**src/rtl/status_flags.sv**
```systemverilog
// 6502 processor status register (P) with PHP/PLP formatting, BIT support,
// and IRQ/NMI synchronization, pending and take logic for the sequencer.
module status_flags #(
  parameter logic RESET_I  = 1'b1,
  parameter int   NMI_SYNC = 2
) (
  input  logic       clk,
  input  logic       rst_n,
  input  logic [7:0] alu_result,
  input  logic       alu_carry,
  input  logic       alu_overflow,
  input  logic       alu_valid,
  input  logic       upd_n,
  input  logic       upd_z,
  input  logic       upd_c,
  input  logic       upd_v,
  input  logic       bit_op,
  input  logic [7:0] operand,
  input  logic       set_c,
  input  logic       clr_c,
  input  logic       set_i,
  input  logic       clr_i,
  input  logic       set_d,
  input  logic       clr_d,
  input  logic       clr_v,
  input  logic       plp_load,
  input  logic [7:0] pull_data,
  input  logic       push_brk,
  output logic [7:0] p_push,
  output logic       flag_n,
  output logic       flag_v,
  output logic       flag_d,
  output logic       flag_i,
  output logic       flag_z,
  output logic       flag_c,
  input  logic       irq_n,
  input  logic       nmi_n,
  input  logic       poll,
  input  logic       int_ack,
  output logic       irq_take,
  output logic       nmi_take
);

  logic n_q, n_d, v_q, v_d, d_q, d_d, i_q, i_d, z_q, z_d, c_q, c_d;
  logic [NMI_SYNC-1:0] irq_sync_q, nmi_sync_q;
  logic nmi_prev_q;
  logic nmi_pending_q, nmi_pending_d;
  logic i_delayed_q;
  logic irq_take_q, irq_take_d, nmi_take_q, nmi_take_d;
  logic nmi_fall, irq_pend, alu_zero;
  logic unused_inputs;

  assign unused_inputs = ^{pull_data[5:4], operand[5:0]};
  assign alu_zero = ~|alu_result;

  always_comb begin
    n_d = n_q;
    v_d = v_q;
    d_d = d_q;
    i_d = i_q;
    z_d = z_q;
    c_d = c_q;
    if (plp_load) begin
      n_d = pull_data[7];
      v_d = pull_data[6];
      d_d = pull_data[3];
      i_d = pull_data[2];
      z_d = pull_data[1];
      c_d = pull_data[0];
    end else begin
      // Per-flag priority chains: clr beats set, explicit beats BIT beats ALU.
      if (bit_op)                n_d = operand[7];
      else if (alu_valid && upd_n) n_d = alu_result[7];

      if (clr_v)                 v_d = 1'b0;
      else if (bit_op)           v_d = operand[6];
      else if (alu_valid && upd_v) v_d = alu_overflow;

      if (clr_d)                 d_d = 1'b0;
      else if (set_d)            d_d = 1'b1;

      if (clr_i)                 i_d = 1'b0;
      else if (set_i)            i_d = 1'b1;

      if (alu_valid && (bit_op || upd_z)) z_d = alu_zero;

      if (clr_c)                 c_d = 1'b0;
      else if (set_c)            c_d = 1'b1;
      else if (alu_valid && upd_c) c_d = alu_carry;
    end
  end

  always_ff @(posedge clk or negedge rst_n) begin
    if (!rst_n) begin
      n_q <= 1'b0;
      v_q <= 1'b0;
      d_q <= 1'b0;
      i_q <= RESET_I;
      z_q <= 1'b0;
      c_q <= 1'b0;
    end else begin
      n_q <= n_d;
      v_q <= v_d;
      d_q <= d_d;
      i_q <= i_d;
      z_q <= z_d;
      c_q <= c_d;
    end
  end

  assign {flag_n, flag_v, flag_d, flag_i, flag_z, flag_c} = {n_q, v_q, d_q, i_q, z_q, c_q};
  assign p_push = {n_q, v_q, 1'b1, push_brk, d_q, i_q, z_q, c_q};

  assign nmi_fall = nmi_prev_q & ~nmi_sync_q[NMI_SYNC-1];
  assign irq_pend = ~irq_sync_q[NMI_SYNC-1] & ~i_delayed_q;

  always_comb begin
    nmi_pending_d = nmi_fall | (nmi_pending_q & ~(int_ack & nmi_take_q));
    irq_take_d    = irq_take_q;
    nmi_take_d    = nmi_take_q;
    if (int_ack) begin
      irq_take_d = 1'b0;
      nmi_take_d = 1'b0;
    end else if (poll) begin
      nmi_take_d = nmi_pending_q;
      irq_take_d = irq_pend & ~nmi_pending_q;
    end else if (!nmi_pending_q && !irq_pend) begin
      irq_take_d = 1'b0;
      nmi_take_d = 1'b0;
    end
  end

  always_ff @(posedge clk or negedge rst_n) begin
    if (!rst_n) begin
      irq_sync_q    <= '1;
      nmi_sync_q    <= '1;
      nmi_prev_q    <= 1'b1;
      nmi_pending_q <= 1'b0;
      i_delayed_q   <= RESET_I;
      irq_take_q    <= 1'b0;
      nmi_take_q    <= 1'b0;
    end else begin
      irq_sync_q[0] <= irq_n;
      nmi_sync_q[0] <= nmi_n;
      for (int k = 1; k < NMI_SYNC; k++) begin
        irq_sync_q[k] <= irq_sync_q[k-1];
        nmi_sync_q[k] <= nmi_sync_q[k-1];
      end
      nmi_prev_q    <= nmi_sync_q[NMI_SYNC-1];
      nmi_pending_q <= nmi_pending_d;
      i_delayed_q   <= i_q;
      irq_take_q    <= irq_take_d;
      nmi_take_q    <= nmi_take_d;
    end
  end

  assign irq_take = irq_take_q;
  assign nmi_take = nmi_take_q;

endmodule

```
**config.mk**
```make
export PLATFORM = ihp-sg13g2
export DESIGN_NAME = status_flags
export DESIGN_NICKNAME = d
export VERILOG_FILES = /design/src/rtl/status_flags.sv
export SDC_FILE = /design/constraint.sdc
export NUM_CORES = 1
export LEC_CHECK = 0
export BUFFER_PORTS_ARGS = -buffer_cell sg13g2_buf_4
export CAP_MARGIN = 30
export CORE_AREA = 24 24 100 103
export DETAILED_ROUTE_END_ITERATION = 10
export DIE_AREA = 0 0 124 127
export MAX_ROUTING_LAYER = Metal4
export PLACE_DENSITY_LB_ADDON = 0.15
export SLEW_MARGIN = 40
export SYNTH_ARGS = -nofsm -noshare
export SYNTH_HDL_FRONTEND = slang
export SYNTH_SLANG_ARGS = --single-unit
```
**constraint.sdc**
```tcl
create_clock -name clk -period 0.8 [get_ports clk]
set_input_delay 0.12 -clock clk [delete_from_list [all_inputs] [get_ports clk]]
set_output_delay 0.12 -clock clk [all_outputs]
set_load 0.005 [all_outputs]
```
Word level (Yosys, flattened, before mapping)

Cells that the tools add are included.

Bits in registers: 15
Bits of input ports: 47
Output and inout port bits: 16
Logic and storage cells: 65

Reduce and logical (&&, ||, !) cells: 17
Bitwise gates (word level): 11
Muxes and demuxes: 24

Operators by type and width:

| cell              | count |
|---|---|
| $mux 1            | 24 |
| $reduce_bool 3->1 | 4 |
| $reduce_bool 4->1 | 2 |
| $reduce_or 8->1   | 1 |
| $and 1x1->1       | 5 |
| $logic_and 1x1->1 | 5 |
| $not 1->1         | 5 |
| $logic_not 1->1   | 3 |
| $reduce_bool 2->1 | 1 |
| $logic_or 1x1->1  | 1 |
| $or 1x1->1        | 1 |

Depth between registers and ports, before layout

Word-level depth: 7
Gate-level depth with buffers: 4
Mapped depth without buffers: 3

Worst setup path before layout

OpenSTA, ideal clock, no wires.

Path kind: reg2reg
Start: reg flag_v (netlist name)
End: reg v_q (netlist: flag_v)
Slack: 205 ps
Stages on the path, launching flop included: 4
Buffers on the path: 0
Arrival time: 476 ps
Cells stage by stage: dfrbpq_1 > a21o_1 > a21o_1 > a21o_1

RTL lines:

| item                   | RTL line | text |
|---|---|---|
| end signal: assignment | 103      | `v_q <= v_d;` |
| end: declaration       | 44       | `logic n_q, n_d, v_q, v_d, d_q, d_d, i_q, i_d, z_q, z_d, c_q, c_d;` |

==> results.tsv <==
metric	value	unit
Final period util	79.16	%
critical path class	reg2reg	
Initial Util	22.31	%
commonest cells after routing, fill and taps aside	buf_4, dfrbpq_1, inv_1	
max-slew violations	0	
hold path depth	2	
core area	5734	um^2
Power Total	1746	uW
WP data required	870	ps
Final setup violation count	0	
Hold Buf Count CTS	0	
die area	15750	um^2
Clk pin slew, worst setup/hold paths	40	ps
Die Height	127	um
reg-to-reg setup timing slack	170	ps
commonest non-fill, non-tap cell in the layout	buf_4	
Tightest Pin Transition	145.2	ps
Die W	124	um
HP Class	in2reg	
number of DRC markers in iteration 0	10	
Cell Rows	20	
largest net degree at the start of global routing	9	
Routed wire per std cell	28.16	um
worst hold start	nmi_n	
max-fanout violation count	0	
power per cell area	850.6	nW/um^2
CTS H-tree depth	2	
WHS Endpoint	nmi_sync_q[0]	
CP startpoint kind	flop	
CP arrival	700	ps
latest clock arrival within the worst-skew pair	180	ps
cells on worst reg2reg path	3	
Final Hold Fails	0	
cell accounting for the most synthesized area	dfrbpq_1	
synth top area cells	dfrbpq_1, a21o_1, buf_1, o21ai_1, nand3b_1	
Pleak	0.2453	uW
worst relative slew slack	94.21	%
Max VDD drop	2.783	mV
cell area after synthesis	1279	um^2
Routed WL	3.548	mm
total vias in the final route	620	
diode count	0	
Avg Cell Area, Syn	17.06	um^2
first-pass GRT wire length	5.256	mm
port bufs	51	
post-synthesis xor/xnor area fraction	0	%
Num CTS Buffers	5	
mux contribution to synthesized area	0	%
Yosys warnings	1	
largest family of logic cells by synthesized area	simple AND/OR/NAND/NOR gates	
nets@finish	174	
Synth Register Bits	15	
Reg-to-Reg End	flag_v	
Global Route Usage Sum	4.586	%
Worst Setup End Kind	flop	
Tmin final	633.2	ps
synth unique cells	19	
Cell Count, Final, Fillers Out	126	
initial antenna violation count	0	
clk sinks	15	
Mapped Nets	122	
Compound-Gate Fraction of Synth Area	15.46	%
drt pass-1 iters	3	
share of layout cells above drive strength 1	45.24	%
layout overhead on the synthesized area	60.43	%
post-DP HPWL	3.112	mm
share of the synthesized area in the top cell type	57.45	%
vias per cell	4.921	
Seq/Total Area, Yosys	57.45	%
post_cts resized	0	
post-synthesis simple-gate area fraction	18.30	%
GPL Wtd Cong	0.6956	
CTS root buffer	buf_4	
CP max FO	3	
clk buf depth	2	
Synth Instances	75	
setup bufs post-CTS	0	
Ports	63	
vias in the first global route	728	
launching point of the worst reg2reg path	flag_v	
n_taps	0	
max cap viols	0	
Placed Cells	120	
maximum clock rate	1579	MHz
total negative slack	0	ps
DRC Markers	0	
RSZ-0062 raised after global routing	no	
antenna viol nets, final	0	
Final Skew	2.035	ps
CTS tree	done	
gr ovfl total	0	
status	finished clean	
[worst max path at each step]
stage / startpoint / to / slack, ps / cells past startpoint
after floorplan: flag_v / flag_v / 200 / 3
after global placement: plp_load / flag_z / 130 / 5
after detailed placement: plp_load / flag_z / 110 / 5
after CTS: flag_n / flag_n / 160 / 1
after global routing: flag_i / p_push[2] / 120 / 2
final: flag_v / flag_v / 170 / 3
[final cells by class]
class | instances | area, um^2
inverters | 7 | 38.10
tie cells | 1 | 7.258
repair buffers | 54 | 762.0
clock buffers | 5 | 72.58
clock inverters | 1 | 5.443
multi-input cells | 43 | 431.8
fillers | 377 | 3681
flip-flops and latches | 15 | 734.8
[per-layer routing]
layer	track usage [%]	up-vias	routed length, um
Metal1	-	359	-
Metal2	6.875	261	1670
Metal3	6.293	0	1878
Metal4	0	0	0
Metal5	-	-	0
[worst max-delay path, stage by stage, from the launching register on]
cell	delay, ps
dfrbpq_1	190
a21o_1	110
a21o_1	120
a21o_1	100
[registers in the layout, indices dropped and copies added (netlist names)]
| register | count |
|---|---|
| flag_c | 1 |
| flag_d | 1 |
| flag_i | 1 |
| flag_n | 1 |
| flag_v | 1 |
| flag_z | 1 |
| i_delayed_q | 1 |
| irq_sync_q | 2 |
| irq_take | 1 |
| nmi_pending_q | 1 |
| nmi_prev_q | 1 |
| nmi_sync_q | 2 |
| nmi_take | 1 |
[kinds of logic after synthesis]
| group | Yosys count |
|---|---|
| and+or+nand+nor | 24 |
| AOI/OAI and AO/OA | 19 |
| buffers and inverters | 16 |
| DFF | 15 |
| other | 1 |
[power breakdown]
group | internal (uW) | switching [uW] | total (uW)
clock network | 232 | 173 | 405
logic | 176 | 81.2 | 258
registers | 1060 | 24.0 | 1080
total | 1470 | 278 | 1750
[synth_stat cells]
library cell and count:
nor2_1 2, nor2b_1 3, nand2b_1 2, o21ai_1 6, dfrbpq_1 15, nand3_1 1
a22oi_1 2, or2_1 1, nor3_1 5, nand3b_1 4, and2_1 1, tiehi 1
nor4_2 1, buf_2 1, nand2_1 4, inv_1 7, a21o_1 6, buf_1 8
a21oi_1 5
[metrics by stage]
stage / hold slack, ps / area [um^2] / utilization [%] / setup WS, ps
finish: 57.64 / 2052 / 35.79 / 166.8
global route: 42.08 / 2052 / 35.79 / 124.8
CTS: 52.26 / 2052 / 35.79 / 158.4
detailed placement: 184.2 / 1974 / 34.43 / 109.7
global placement: 185.8 / 1974 / 34.43 / 132.3
floorplan: 170.8 / 1279 / - / 205.0
Power figures use the tool's default switching activity.
